### src/rtl/memory_arbiter.sv
// Shares the single RAM port between instruction fetch and data load/store.
// Data wins by default; a starvation counter forces a fetch grant.
module memory_arbiter #(
  parameter int ADDR_W       = 32,
  parameter int DATA_W       = 32,
  parameter int STARVE_LIMIT = 4
) (
  input  logic              CLK,
  input  logic              nRST,
  input  logic              iREN,
  input  logic [ADDR_W-1:0] iaddr,
  input  logic              dREN,
  input  logic              dWEN,
  input  logic [ADDR_W-1:0] daddr,
  input  logic [DATA_W-1:0] dstore,
  output logic              ihit,
  output logic              dhit,
  output logic [DATA_W-1:0] iload,
  output logic [DATA_W-1:0] dload,
  output logic              ramREN,
  output logic              ramWEN,
  output logic [ADDR_W-1:0] ramaddr,
  output logic [DATA_W-1:0] ramstore,
  input  logic [DATA_W-1:0] ramload,
  input  logic              ram_ready
);

  localparam int CW = $clog2(STARVE_LIMIT + 1);
  localparam logic [CW-1:0] LIMIT = CW'(STARVE_LIMIT);

  typedef enum logic [1:0] {
    IDLE,
    IACC,
    DACC
  } state_e;

  state_e            state_q, state_d;
  logic              wr_q, wr_d;
  logic [CW-1:0]     starve_q, starve_d;
  logic              ihit_q, ihit_d;
  logic              dhit_q, dhit_d;
  logic [DATA_W-1:0] iload_q, iload_d;
  logic [DATA_W-1:0] dload_q, dload_d;
  logic [ADDR_W-1:0] addr_q, addr_d;
  logic [DATA_W-1:0] store_q, store_d;

  logic i_req, d_req;
  logic grant_i, grant_d;

  // A requester in its hit cycle is still holding the old request.
  assign i_req = iREN & ~ihit_q;
  assign d_req = (dREN | dWEN) & ~dhit_q;

  always_comb begin
    grant_i = 1'b0;
    grant_d = 1'b0;
    if (state_q == IDLE) begin
      if (i_req && (starve_q == LIMIT)) begin
        grant_i = 1'b1;
      end else if (d_req) begin
        grant_d = 1'b1;
      end else if (i_req) begin
        grant_i = 1'b1;
      end
    end
  end

  always_comb begin
    state_d  = state_q;
    wr_d     = wr_q;
    starve_d = starve_q;
    ihit_d   = 1'b0;
    dhit_d   = 1'b0;
    iload_d  = iload_q;
    dload_d  = dload_q;
    addr_d   = addr_q;
    store_d  = store_q;
    unique case (state_q)
      IDLE: begin
        if (grant_i) begin
          state_d  = IACC;
          addr_d   = iaddr;
          starve_d = '0;
        end else if (grant_d) begin
          state_d = DACC;
          addr_d  = daddr;
          wr_d    = dWEN;
          store_d = dstore;
          if (!iREN) begin
            starve_d = '0;
          end else if (starve_q != LIMIT) begin
            starve_d = starve_q + CW'(1);
          end
        end
      end
      IACC: begin
        if (ram_ready) begin
          state_d = IDLE;
          ihit_d  = 1'b1;
          iload_d = ramload;
        end
      end
      DACC: begin
        if (ram_ready) begin
          state_d = IDLE;
          dhit_d  = 1'b1;
          if (!wr_q) begin
            dload_d = ramload;
          end
        end
      end
      default: state_d = IDLE;
    endcase
  end

  always_ff @(posedge CLK or negedge nRST) begin
    if (!nRST) begin
      state_q  <= IDLE;
      wr_q     <= 1'b0;
      starve_q <= '0;
      ihit_q   <= 1'b0;
      dhit_q   <= 1'b0;
      iload_q  <= '0;
      dload_q  <= '0;
      addr_q   <= '0;
      store_q  <= '0;
    end else begin
      state_q  <= state_d;
      wr_q     <= wr_d;
      starve_q <= starve_d;
      ihit_q   <= ihit_d;
      dhit_q   <= dhit_d;
      iload_q  <= iload_d;
      dload_q  <= dload_d;
      addr_q   <= addr_d;
      store_q  <= store_d;
    end
  end

  // Enables decode straight from state so reset drops them at once.
  assign ramREN   = (state_q == IACC) | ((state_q == DACC) & ~wr_q);
  assign ramWEN   = (state_q == DACC) & wr_q;
  assign ramaddr  = addr_q;
  assign ramstore = store_q;
  assign ihit     = ihit_q;
  assign dhit     = dhit_q;
  assign iload    = iload_q;
  assign dload    = dload_q;

endmodule

### config.mk
export PLATFORM = asap7
export DESIGN_NAME = memory_arbiter
export DESIGN_NICKNAME = d
export VERILOG_FILES = /design/src/rtl/memory_arbiter.sv
export SDC_FILE = /design/constraint.sdc
export NUM_CORES = 1
export LEC_CHECK = 0
export BUFFER_PORTS_ARGS = -buffer_cell BUFx2_ASAP7_75t_R
export CORE_MARGIN = 1
export CORE_UTILIZATION = 51
export CORNER = BC
export DETAILED_ROUTE_END_ITERATION = 10
export PLACE_DENSITY_LB_ADDON = 0.3
export SETUP_SLACK_MARGIN = 30.0
export SYNTH_ARGS = -nofsm -noshare
export SYNTH_HDL_FRONTEND = slang
export SYNTH_SLANG_ARGS = --single-unit
### constraint.sdc
# times in ps, capacitances in fF
create_clock -name CLK -period 195 [get_ports CLK]
set_input_delay 9.75 -clock CLK [delete_from_list [all_inputs] [get_ports CLK]]
set_output_delay 9.75 -clock CLK [all_outputs]
set_load 10 [all_outputs]
Yosys cells after proc, flatten, opt, wreduce, memory -nomap -nowiden --
Cells that the tools add are included.
Storage, ports and cells: input port bits 134, bits in registers 136, word-level logic and storage cells 57, output and inout port bits 132
Operators by class: reduce and logical (&&, ||, !) cells 10, bitwise gates (word level) 10, eq/ne operators 7, add/sub/neg operators 1, mux-type cells 20
Operators with widths (number):
- $mux 32 | 2
- $mux 3 | 4
- $mux 1 | 10
- $reduce_and 3->1 | 3
- $mux 2 | 3
- $ne 3x3->1 const B | 2
- $reduce_and 2->1 | 3
- $and 1x1->1 | 4
- $not 1->1 | 4
- $pmux 2 s2 | 1
- $add 3x1->3 const B | 1
- $eq 3x3->1 const B | 1
- $ne 3x1->1 const B | 1
- $eq 2x1->1 const B | 1
- $eq 2x2->1 const B | 1
- $logic_not 2->1 | 1
- $ne 2x1->1 const B | 1
- $or 1x1->1 | 2
- $reduce_bool 2->1 | 1
- $reduce_or 2->1 | 1
- $logic_and 1x1->1 | 1

Logic depth before layout (Yosys ltp) --
Gate-level depths: netlist of run 1.
depth in word-level cells 8, mapped depth 7

Worst setup path after synthesis of run 1 --
OpenSTA, ideal clock, no wires.
path kind flip-flop to flip-flop, start reg state_q[1], end reg addr_q[22], in the netlist ramaddr[22], arrival 165.6 ps, stages on the path, launching flop included 6, required time 180.2 ps, slack 14.6 ps, path buffers 1, cells stage by stage DFFASRHQNx1 -> INVx1 -> OR4x2 -> NOR2x2 -> BUFx6f -> AO221x2
On the way: cells in the longest elaborated chain, start to end 4
Ends and longest elaborated chain:
- start: declaration | line 37 | state_e state_q, state_d;
- start signal: assignment | line 128 | state_q <= state_d;
- $logic_not 2->1 (*) | line 57, 78
- $mux 1 | line 57 | if (state_q == IDLE) begin
- $reduce_bool 2->1 (no source line)
- $reduce_and 2->1 (no source line)
- end signal: assignment | line 135 | addr_q <= addr_d;
- end: declaration | line 44 | logic [ADDR_W-1:0] addr_q, addr_d;
Mark *: on every way between the ends. The rest lies on a longest branch, timed or not. A chain may end at the register's enable or synchronous reset.

Worst setup path in the final report of run 1 --
start reg state_q[1], end reg addr_q[2], in the netlist ramaddr[2]
The elaborated chain is that of the path after synthesis.

==> results of run 1 <==
==> metrics by stage <==
stage          setup WS (ps)  area (um^2)
2_1_floorplan           20.6         96.7
3_3_place_gp            11.7          117
3_5_place_dp            10.2          117
4_1_cts                 12.5          142
5_1_grt                 7.26          159
6_report                8.06          159
==> routing by layer <==
metal  GRT usage, %  vias up  share of wire [%]
M2             27.8     5253                 27
M4             5.95      219                 16
M3             27.8     1347                 52
M5             3.97        2                5.4
M7                0        -                  0
M1                -     3515                  -
M6                0        0              0.028
==> kinds of logic after synthesis <==
logic type,after synthesis
compound gates,138
flops,136
buf+inv,173
other cells,1
simple gates,155
==> timing repair <==
action | 4_1_cts | 5_1_grt
gates cloned | 5 | 2
setup buffers | 8 | 8
hold buffers | 227 | 215
endpoints found under the hold margin | 175 | 70
pin swaps | 4 | 3
gates resized for setup | 39 | 17
endpoints found under the setup margin | 108 | 130
==> Yosys cell counts, types with 2 or more instances <==
cell type      n
BUFx6f        12
OR3x1          2
INVx1        135
OA21x2        37
AND4x2         2
OR4x1          3
AO221x1        2
DFFASRHQNx1  136
AO21x1        66
AO221x2       30
BUFx3         17
NAND2x2        2
BUFx4f         2
AND3x1        41
NAND2x1       32
NOR2x1        67
OA211x2        2
BUFx2          5
INVx2          2
==> registers in the layout (all words and copies together), names as in the netlist <==
name      cells
dload        32
wr_q          1
ramaddr      32
ramstore     32
ihit          1
state_q       2
dhit          1
starve_q      3
iload        32
==> worst max-delay path: stages (launching register included) <==
cell and delay, ps:
DFFASRHQNx1 46, INVx2 9, BUFx3 14, OR4x2 36
NOR2x2 19, BUFx6f 19, AO221x2 25
==> worst max path at each step <==
stage	start	cells after the start	end	slack, ps
3_5_place_dp	state_q[1]$_DFFE_PN0P_	5	ramaddr[11]$_DFFE_PN0P_	10
6_report	state_q[1]$_DFFE_PN0P_	6	ramaddr[2]$_DFFE_PN0P_	8
3_3_place_gp	state_q[1]$_DFFE_PN0P_	5	ramaddr[14]$_DFFE_PN0P_	12
4_1_cts	state_q[1]$_DFFE_PN0P_	4	ramREN	12
2_1_floorplan	state_q[1]$_DFFE_PN0P_	5	ramaddr[22]$_DFFE_PN0P_	21
5_1_grt	state_q[0]$_DFFE_PN0P_	7	dload[21]$_DFFE_PN0P_	7
==> area by class of cell <==
type	count	share of cell area [%]
multi-input combinational	293	18.7
tie	136	3.74
inverter	137	3.81
clock buffer	22	2.74
clock inverter	9	0.486
sequential	136	32.4
tap	98	1.80
timing repair buffer	754	36.3
==> power by group through the flow <==
stage                     sequential (mW)  clock, mW  combinational [mW]
after floorplan                      2.15          0                3.63
after global placement               2.18          0                4.33
after detailed placement             2.18          0                4.36
after CTS                            2.17       1.10                4.63
after global routing                 2.22       1.13                5.09
final                                2.20       1.11                5.00
==> impl_metrics.json, run 1 <==
{
  "status": "completed",
  "end_kind": "register",
  "post_drt_via_cell_ratio": 6.52,
  "fp.dieW_um": 15.3,
  "postRouteAntennaNets": 0,
  "m2Wirelength_um": 962,
  "clockBufferDepth": 2,
  "yosysWarnings": 1,
  "drt-wirelength-per-cell_um": 2.27,
  "synth_comb_area_leader": "compound AO/OA/AOI/OAI gates",
  "tightest_slew_ps": 135,
  "drt-total-wl_mm": 3.60,
  "leakagePower_nw": 80.8,
  "grt_max_degree": 40,
  "power.total_mw": 8.30,
  "drcViolationCount": 0,
  "initial_utilization_pct": 51.5,
  "n_antenna_cell": 0,
  "finalSetupTns_ps": 0,
  "power_density_mw_per_mm2": 52200,
  "mostFrequentLayoutCells": "BUFx2, DFFASRHQNx1, TIEHIx1, INVx1",
  "drive_gt1_share_pct": 59.2,
  "fin_cells": 1585,
  "ys_ff_latch": 136,
  "cts_tree": "done",
  "synthAdderAreaFrac_pct": 0,
  "relSlewSlack_pct": 57.8,
  "switchingPower_mw": 4.03,
  "p_sw_share_pct": 48.5,
  "synth_top_area_cell": "DFFASRHQNx1",
  "fp-row-count": 49,
  "route.m4.wl_um": 585,
  "final_common_cell": "BUFx2",
  "setup_viol": 0,
  "final_nets": 1609,
  "min_from": "daddr[22]",
  "syn_avg_cell_area_um2": 0.150,
  "synthSimpleGateAreaFrac_pct": 15.5,
  "syn_to_final_growth_pct": 75.8,
  "synth_area_leaders": "DFFASRHQNx1, INVx1, NOR2x1, AO21x1, AO221x2",
  "cts_buffers": 17,
  "grt_pass1_wl_mm": 3.94,
  "worst_hold_slack_ps": 2.22,
  "cp-start-kind": "register",
  "finClkSkew_ps": 3.57,
  "multi_input_area_um2": 29.7,
  "peakVddDrop_mv": 15.1,
  "boundaryPins": 266,
  "timing_hold_violations_final": 0,
  "core_um2": 176,
  "clk_latency_ps": 61,
  "rr_endpoint": "ramaddr[2]$_DFFE_PN0P_",
  "max_freq_mhz": 5350,
  "min_to": "ramaddr[22]$_DFFE_PN0P_",
  "synth_cell_types": 27,
  "ff_latch_area_um2": 51.6,
  "htreeDepth": 4,
  "synth_area_um2": 90.5,
  "overflow": 0,
  "gp_congestion": 0.574,
  "rsz0062_at_grt": "true",
  "first_global_vias": 7923,
  "crit_path_max_fanout": 8,
  "cp.required_ps": 240,
  "period_needed_ps": 187,
  "clockRootBuffer": "BUFx4",
  "yosys.area.top_type_share_pct": 57.0,
  "dr.pass1.iters": 5,
  "wl_m3_mm": 1.85,
  "drv_cap": 0,
  "drt-initial-drc-count": 326,
  "die_h_um": 15.3,
  "dp_hpwl_mm": 1.57,
  "grt_usage_pct": 13.3,
  "ys_seq_area_share_pct": 57.0,
  "dieArea_um2": 235,
  "utilization_pct": 90.5,
  "synth_compound_area_share_pct": 16.6,
  "synth_xor_area_share_pct": 0,
  "pwr-share-comb_pct": 60.2,
  "cp.arrival_ps": 232,
  "p_seq_share_pct": 26.5,
  "finalCritPeriodShare_pct": 95.9,
  "numClockSinks": 136,
  "holdCritPathClass": "primary input to register",
  "syn_inst": 603,
  "drv_slew": 0,
  "place_inst": 1089,
  "synth-async-reset-ratio_pct": 100,
  "ys.flop_type": "DFFASRHQNx1",
  "ff2ff_path_depth": 6,
  "fillers": 490,
  "r2r_slack_ps": 8,
  "clock_power_share_pct": 13.3,
  "rr_startpoint": "state_q[1]$_DFFE_PN0P_",
  "intPower_mw": 4.27,
  "vias": 10300,
  "path_clk_slew_ps": 12,
  "min_path_cells": 5,
  "crit_type": "register to register",
  "portBuffers": 265
}
No activity file was read; power rests on OpenSTA's default activity.
==> run 2, diff against run 1 <==
--- a/config.mk
+++ b/config.mk
@@ -6,11 +6,13 @@
 export NUM_CORES = 1
 export LEC_CHECK = 0
 export BUFFER_PORTS_ARGS = -buffer_cell BUFx2_ASAP7_75t_R
+export CORE_ASPECT_RATIO = 0.9
 export CORE_MARGIN = 1
 export CORE_UTILIZATION = 51
 export CORNER = BC
 export DETAILED_ROUTE_END_ITERATION = 10
 export PLACE_DENSITY_LB_ADDON = 0.3
+export RECOVER_POWER = 100
 export SETUP_SLACK_MARGIN = 30.0
 export SYNTH_ARGS = -nofsm -noshare
 export SYNTH_HDL_FRONTEND = slang
==> impl_metrics.json, run 2 (synthesized netlist as in run 1, its figures left out) <==
{
  "crit_type": "register to register",
  "cp.required_ps": 242,
  "rr_endpoint": "ramstore[27]$_DFFE_PN0P_",
  "peakVddDrop_mv": 15.9,
  "grt_usage_pct": 14.8,
  "drive_gt1_share_pct": 61.5,
  "drt-initial-drc-count": 397,
  "initial_utilization_pct": 52.1,
  "syn_to_final_growth_pct": 81.7,
  "status": "finished, violations left",
  "leakagePower_nw": 85.5,
  "die_h_um": 14.6,
  "overflow": 0,
  "pre_cts_ws_ps": 12.7,
  "end_kind": "register",
  "grt_pass1_wl_mm": 4.37,
  "max_freq_mhz": 5090,
  "clockBufferDepth": 2,
  "path_clk_slew_ps": 13,
  "tightest_slew_ps": 124,
  "finalCritPeriodShare_pct": 101,
  "violations": "setup timing",
  "final_common_cell": "BUFx2",
  "fp-row-count": 46,
  "clockRootBuffer": "BUFx4",
  "drt-total-wl_mm": 4.42,
  "rr_startpoint": "state_q[1]$_DFFE_PN0P_",
  "dr.pass1.iters": 5,
  "power_density_mw_per_mm2": 52100,
  "layout_setup_ws_ps": -1.60,
  "ff2ff_path_depth": 6,
  "finClkSkew_ps": 3.86,
  "worst_hold_slack_ps": 3.49,
  "power.total_mw": 8.56,
  "mostFrequentLayoutCells": "BUFx2, DFFASRHQNx1, TIEHIx1, INVx1, AO21x1",
  "vias": 11500,
  "boundaryPins": 266,
  "drcViolationCount": 0,
  "postRouteAntennaNets": 0,
  "holdCritPathClass": "primary input to register",
  "n_antenna_cell": 0,
  "crit_end": "ramstore[27]$_DFFE_PN0P_",
  "r2r_slack_ps": -2,
  "grt_max_degree": 33,
  "relSlewSlack_pct": 61.2,
  "clk_latency_ps": 62,
  "first_global_vias": 8516,
  "core_um2": 174,
  "htreeDepth": 4,
  "portBuffers": 265,
  "cp-start-kind": "register",
  "gp_congestion": 0.563,
  "post_drt_via_cell_ratio": 6.99,
  "period_needed_ps": 197,
  "final_nets": 1675,
  "cp.arrival_ps": 244,
  "drv_slew": 0,
  "fin_area_um2": 164,
  "rsz0062_at_grt": "true",
  "dieArea_um2": 235,
  "drv_cap": 0,
  "cts_tree": "done",
  "crit_path_max_fanout": 12,
  "setup_viol": 2,
  "postPlaceCellArea_um2": 117,
  "fp.dieW_um": 16.0,
  "cts_buffers": 17,
  "timing_hold_violations_final": 0,
  "drt-wirelength-per-cell_um": 2.68,
  "utilization_pct": 94.6,
  "numClockSinks": 136,
  "dp_hpwl_mm": 1.63,
  "critPathLaunch": "state_q[1]$_DFFE_PN0P_"
}
run 2: changes by cell type in the layout (fill, tap and decap cells not counted), sizes merged:
cell / change
AND3: +2
INV: +1
BUF: +64
run 2: area by class of cell:
class,instances,area [um^2]
fillers,387,9.35
repair buffers,818,62.5
clock buffers,22,4.16
clock inverters,10,0.816
multi-input cells,295,30.6
well taps,92,2.68
flip-flops and latches,136,51.6
inverters,137,6.04
tie cells,136,5.95
run 2: how the worst min path moves through the flow:
stage | start | slack (ps) | cells after the start | to
after floorplan | nRST | -7 | 0 | dhit$_DFF_PN0_
final | iaddr[25] | 3 | 5 | ramaddr[25]$_DFFE_PN0P_
after global placement | nRST | 19 | 1 | ramstore[16]$_DFFE_PN0P_
after CTS | iaddr[0] | -37 | 2 | ramaddr[0]$_DFFE_PN0P_
after detailed placement | nRST | 19 | 1 | ramstore[16]$_DFFE_PN0P_
after global routing | iaddr[25] | 0.4 | 5 | ramaddr[25]$_DFFE_PN0P_
run 2: per-layer routing:
layer  share of wire [%]  GRT usage (%)  wire (um)  vias to the layer above
M5                   8.7           6.34        383                        6
M3                    51           30.5       2250                     1759
M1                     -              -          -                     3652
M4                    18           6.24        773                      392
M6                     0              0          0                        4
M2                    23           29.6       1010                     5695
M7                  0.23              0         10                        -
run 2: critical path, stage by stage, from the launching register on:
cell and delay [ps]:
DFFASRHQNx1 47, BUFx2 24, AND3x2 20, BUFx3 23, NAND2x2 22, BUFx2 24, AO21x1 17
run 2: power breakdown:
group	leakage (nW)	switching, mW	internal (mW)
logic	65.1	3.34	1.88
clock network	4.49	0.470	0.617
registers	15.9	0.435	1.82
run 2: metrics by stage:
| step | cells | setup TNS, ps |
|---|---|---|
| final | 1646 | -1.90 |
| after global routing | 1646 | -4.88 |
| after CTS | 1359 | 0 |
| after detailed placement | 1083 | 0 |
| after global placement | 1083 | 0 |
| after floorplan | 738 | 0 |
run 2: timing repair:
item / in CTS / in global routing
hold endpoints to repair: 190 / 77
pin swaps: 2 / 3
gates resized for setup: 55 / 63
endpoints found under the setup margin: 132 / 140
gates cloned: 8 / 17
setup buffers: 9 / 8
hold buffers: 227 / 262
==> run 3, diff against run 2 <==
--- a/config.mk
+++ b/config.mk
@@ -5,7 +5,7 @@
 export SDC_FILE = /design/constraint.sdc
 export NUM_CORES = 1
 export LEC_CHECK = 0
-export BUFFER_PORTS_ARGS = -buffer_cell BUFx2_ASAP7_75t_R
+export BUFFER_PORTS_ARGS = -buffer_cell BUFx3_ASAP7_75t_R
 export CORE_ASPECT_RATIO = 0.9
 export CORE_MARGIN = 1
 export CORE_UTILIZATION = 51
==> impl_metrics.json, run 3 <==
{
  "lastStage": "5_1_grt",
  "synth_top_area_cell": "DFFASRHQNx1",
  "dp_hpwl_mm": 1.65,
  "yosys-top-cells-count": "DFFASRHQNx1, INVx1, NOR2x1",
  "gp_congestion": 0.576,
  "synth_area_leaders": "DFFASRHQNx1, INVx1, NOR2x1, AO21x1, AO221x2",
  "ys_ff_latch": 136,
  "syn_avg_cell_area_um2": 0.150,
  "die_h_um": 14.6,
  "fp-row-count": 46,
  "fp.dieW_um": 16.0,
  "htreeDepth": 4,
  "clockBufferDepth": 2,
  "synth_area_um2": 90.5,
  "syn_inst": 603,
  "pre_cts_ws_ps": 15.2,
  "cts_buffers": 17,
  "portBuffers": 265,
  "synth_cell_types": 27,
  "yosys.area.top_type_share_pct": 57.0,
  "clockRootBuffer": "BUFx4",
  "grt_max_degree": 41,
  "yosysWarnings": 1,
  "ys_seq_area_share_pct": 57.0,
  "numClockSinks": 136,
  "firstError": "[ERROR DPL-0038] Utilization greater than 100%, impossible to legalize",
  "ys.flop_type": "DFFASRHQNx1",
  "synth-async-reset-ratio_pct": 100,
  "initial_utilization_pct": 52.1,
  "yosysMostFrequentCell": "DFFASRHQNx1",
  "status": "did not finish",
  "boundaryPins": 266,
  "worstEndpointGrtRepair": "ramREN",
  "worst-ep-kind": "primary output"
}
## run 3: cell counts after synthesis
Identical to the previous run, type by type.
## run 3: logic make-up after synthesis
family	after synthesis	share of synthesized area, %
AOI/OAI and AO/OA	138	16.6
buffers and inverters	173	10.9
DFF	136	57.0
other	1	0.0484
and+or+nand+nor	155	15.5
## run 3: metrics by stage
stage | util, % | instances | instance area [um^2] | hold slack (ps)
after floorplan | - | 738 | 96.7 | -7.15
after global placement | 69.9 | 1087 | 121 | 23.3
after detailed placement | 69.9 | 1087 | 121 | 23.4
after CTS | 85.0 | 1375 | 148 | -38.2
## run 3: what timing repair did
item,in CTS
pin swaps,4
cloned,9
hold buffers,231
endpoints found under the hold margin,182
setup buffers,16
resized for setup,55
endpoints found under the setup margin,102
==> run 4, diff against run 3 <==
==> config.mk (replaced) <==
export PLATFORM = asap7
export DESIGN_NAME = memory_arbiter
export DESIGN_NICKNAME = d
export VERILOG_FILES = /design/src/rtl/memory_arbiter.sv
export SDC_FILE = /design/constraint.sdc
export NUM_CORES = 1
export LEC_CHECK = 0
export BUFFER_PORTS_ARGS = -buffer_cell BUFx3_ASAP7_75t_R
export CORE_MARGIN = 1
export CORE_UTILIZATION = 40
export CORNER = BC
export DETAILED_ROUTE_END_ITERATION = 10
export PLACE_DENSITY_LB_ADDON = 0.15
export RECOVER_POWER = 100
export SYNTH_ARGS = -nofsm -noshare
export SYNTH_HDL_FRONTEND = slang
export SYNTH_SLANG_ARGS = --single-unit
==> impl_metrics.json, run 4 (synthesized netlist as in run 1, its figures left out) <==
{
  "crit_type": "register to register",
  "vias": 9425,
  "initial_utilization_pct": 40.7,
  "cp.arrival_ps": 242,
  "dp_hpwl_mm": 1.64,
  "boundaryPins": 266,
  "finalCritPeriodShare_pct": 101,
  "postRouteAntennaNets": 0,
  "first_global_vias": 7774,
  "clk_latency_ps": 61,
  "grt_pass1_wl_mm": 3.81,
  "cp-start-kind": "register",
  "worst_hold_slack_ps": 2.39,
  "place_inst": 1100,
  "cp.depth": 5,
  "fin_cells": 1628,
  "final_nets": 1641,
  "rr_endpoint": "dload[11]$_DFFE_PN0P_",
  "timing_hold_violations_final": 0,
  "ff2ff_path_depth": 5,
  "die_h_um": 17.0,
  "drv_slew": 0,
  "fillers": 1084,
  "fp-row-count": 55,
  "multi_input_area_um2": 29.0,
  "crit_path_max_fanout": 28,
  "rr_startpoint": "state_q[0]$_DFFE_PN0P_",
  "cts_tree": "done",
  "power_density_mw_per_mm2": 50700,
  "n_antenna_cell": 0,
  "max_freq_mhz": 5080,
  "end_kind": "register",
  "grt_max_degree": 43,
  "portBuffers": 265,
  "power.total_mw": 8.15,
  "mostFrequentLayoutCells": "BUFx2, BUFx3, DFFASRHQNx1, TIEHIx1, INVx1",
  "critPathSlowestCell": "DFFASRHQNx1",
  "post_drt_via_cell_ratio": 5.79,
  "path_buf_inv": 2,
  "setup_viol": 5,
  "slowest_delay_ps": 55,
  "crit_end": "dload[11]$_DFFE_PN0P_",
  "path_clk_slew_ps": 11,
  "tightest_slew_ps": 154,
  "m2Wirelength_um": 923,
  "dieArea_um2": 290,
  "violations": "setup timing",
  "relSlewSlack_pct": 51.9,
  "syn_to_final_growth_pct": 77.9,
  "clockBufferDepth": 2,
  "htreeDepth": 4,
  "clockRootBuffer": "BUFx4",
  "peakVddDrop_mv": 15.8,
  "holdCritPathClass": "primary input to register",
  "drive_gt1_share_pct": 59.1,
  "drt-initial-drc-count": 151,
  "final_common_cell": "BUFx2",
  "critPathLaunch": "state_q[0]$_DFFE_PN0P_",
  "grt_usage_pct": 10.2,
  "finalSetupTns_ps": -7.40,
  "gp_congestion": 0.540,
  "rsz0062_at_grt": "true",
  "drt-total-wl_mm": 2.91,
  "layout_setup_ws_ps": -1.82,
  "fp.dieW_um": 17.0,
  "drt-wirelength-per-cell_um": 1.79,
  "cp.required_ps": 241,
  "utilization_pct": 72.4,
  "finClkSkew_ps": 3.53,
  "drcViolationCount": 0,
  "critPathTopFamily": "flip-flops",
  "drv_cap": 0,
  "overflow": 0,
  "core_um2": 222,
  "status": "finished, violations left",
  "cts_buffers": 17,
  "crit_chain": "INVx2, OR4x2, BUFx4f, NAND2x1, OA21x2",
  "wl_m3_mm": 1.44,
  "r2r_slack_ps": -2,
  "leakagePower_nw": 80.6,
  "ff_latch_area_um2": 51.6,
  "dr.pass1.iters": 4,
  "period_needed_ps": 197,
  "numClockSinks": 136,
  "route.m4.wl_um": 402
}
## run 4: worst min-delay path by stage
| stage | startpoint | end | cells past startpoint |
|---|---|---|---|
| 2_1_floorplan | nRST | dhit$_DFF_PN0_ | 0 |
| 3_3_place_gp | ram_ready | dhit$_DFF_PN0_ | 2 |
| 3_5_place_dp | ram_ready | dhit$_DFF_PN0_ | 2 |
| 4_1_cts | iaddr[31] | ramaddr[31]$_DFFE_PN0P_ | 2 |
| 5_1_grt | daddr[10] | ramaddr[10]$_DFFE_PN0P_ | 5 |
| 6_report | daddr[10] | ramaddr[10]$_DFFE_PN0P_ | 5 |
## run 4: repair_timing
action,4_1_cts,5_1_grt
endpoints found under the hold margin,272,70
hold buffers,228,268
setup buffers,1,1
gates resized for setup,2,1
setup endpoints to repair,2,16
## run 4: metal layers
layer	global-route usage [%]	vias up	share of wire (%)
M4	4.52	159	14
M1	-	3578	-
M5	3.49	2	4.7
M2	23.0	4898	32
M6	0	0	0
M7	0	-	0
M3	19.6	788	50
## run 4: area by class of cell
class                           count  area share (%)
Timing Repair Buffer              786            37.5
Clock buffer                       20            2.49
Sequential cell                   136            32.0
Tap cell                          110            1.99
Tie cell                          136            3.70
Clock inverter                     10           0.526
Multi-Input combinational cell    293            18.0
Inverter                          137            3.74
## run 4: worst min-delay path, delay by kind of cell
kind	cells	cell delay, ps
AOI/OAI and AO/OA	1	19
buffers and inverters	4	46
## run 4: where the power goes
group / total [mW] / internal (mW) / switching [mW]
combinational: 4.93 / 1.87 / 3.06
clock: 1.05 / 0.604 / 0.446
sequential: 2.18 / 1.82 / 0.354
total: 8.15 / 4.29 / 3.86
## run 4: per-stage QoR
stage | worst slack, ps | area (um^2)
CTS | 1.55 | 143
global placement | 13.1 | 122
floorplan | 14.6 | 96.4
detailed placement | 10.5 | 122
global route | -6.74 | 161
finish | -1.82 | 161
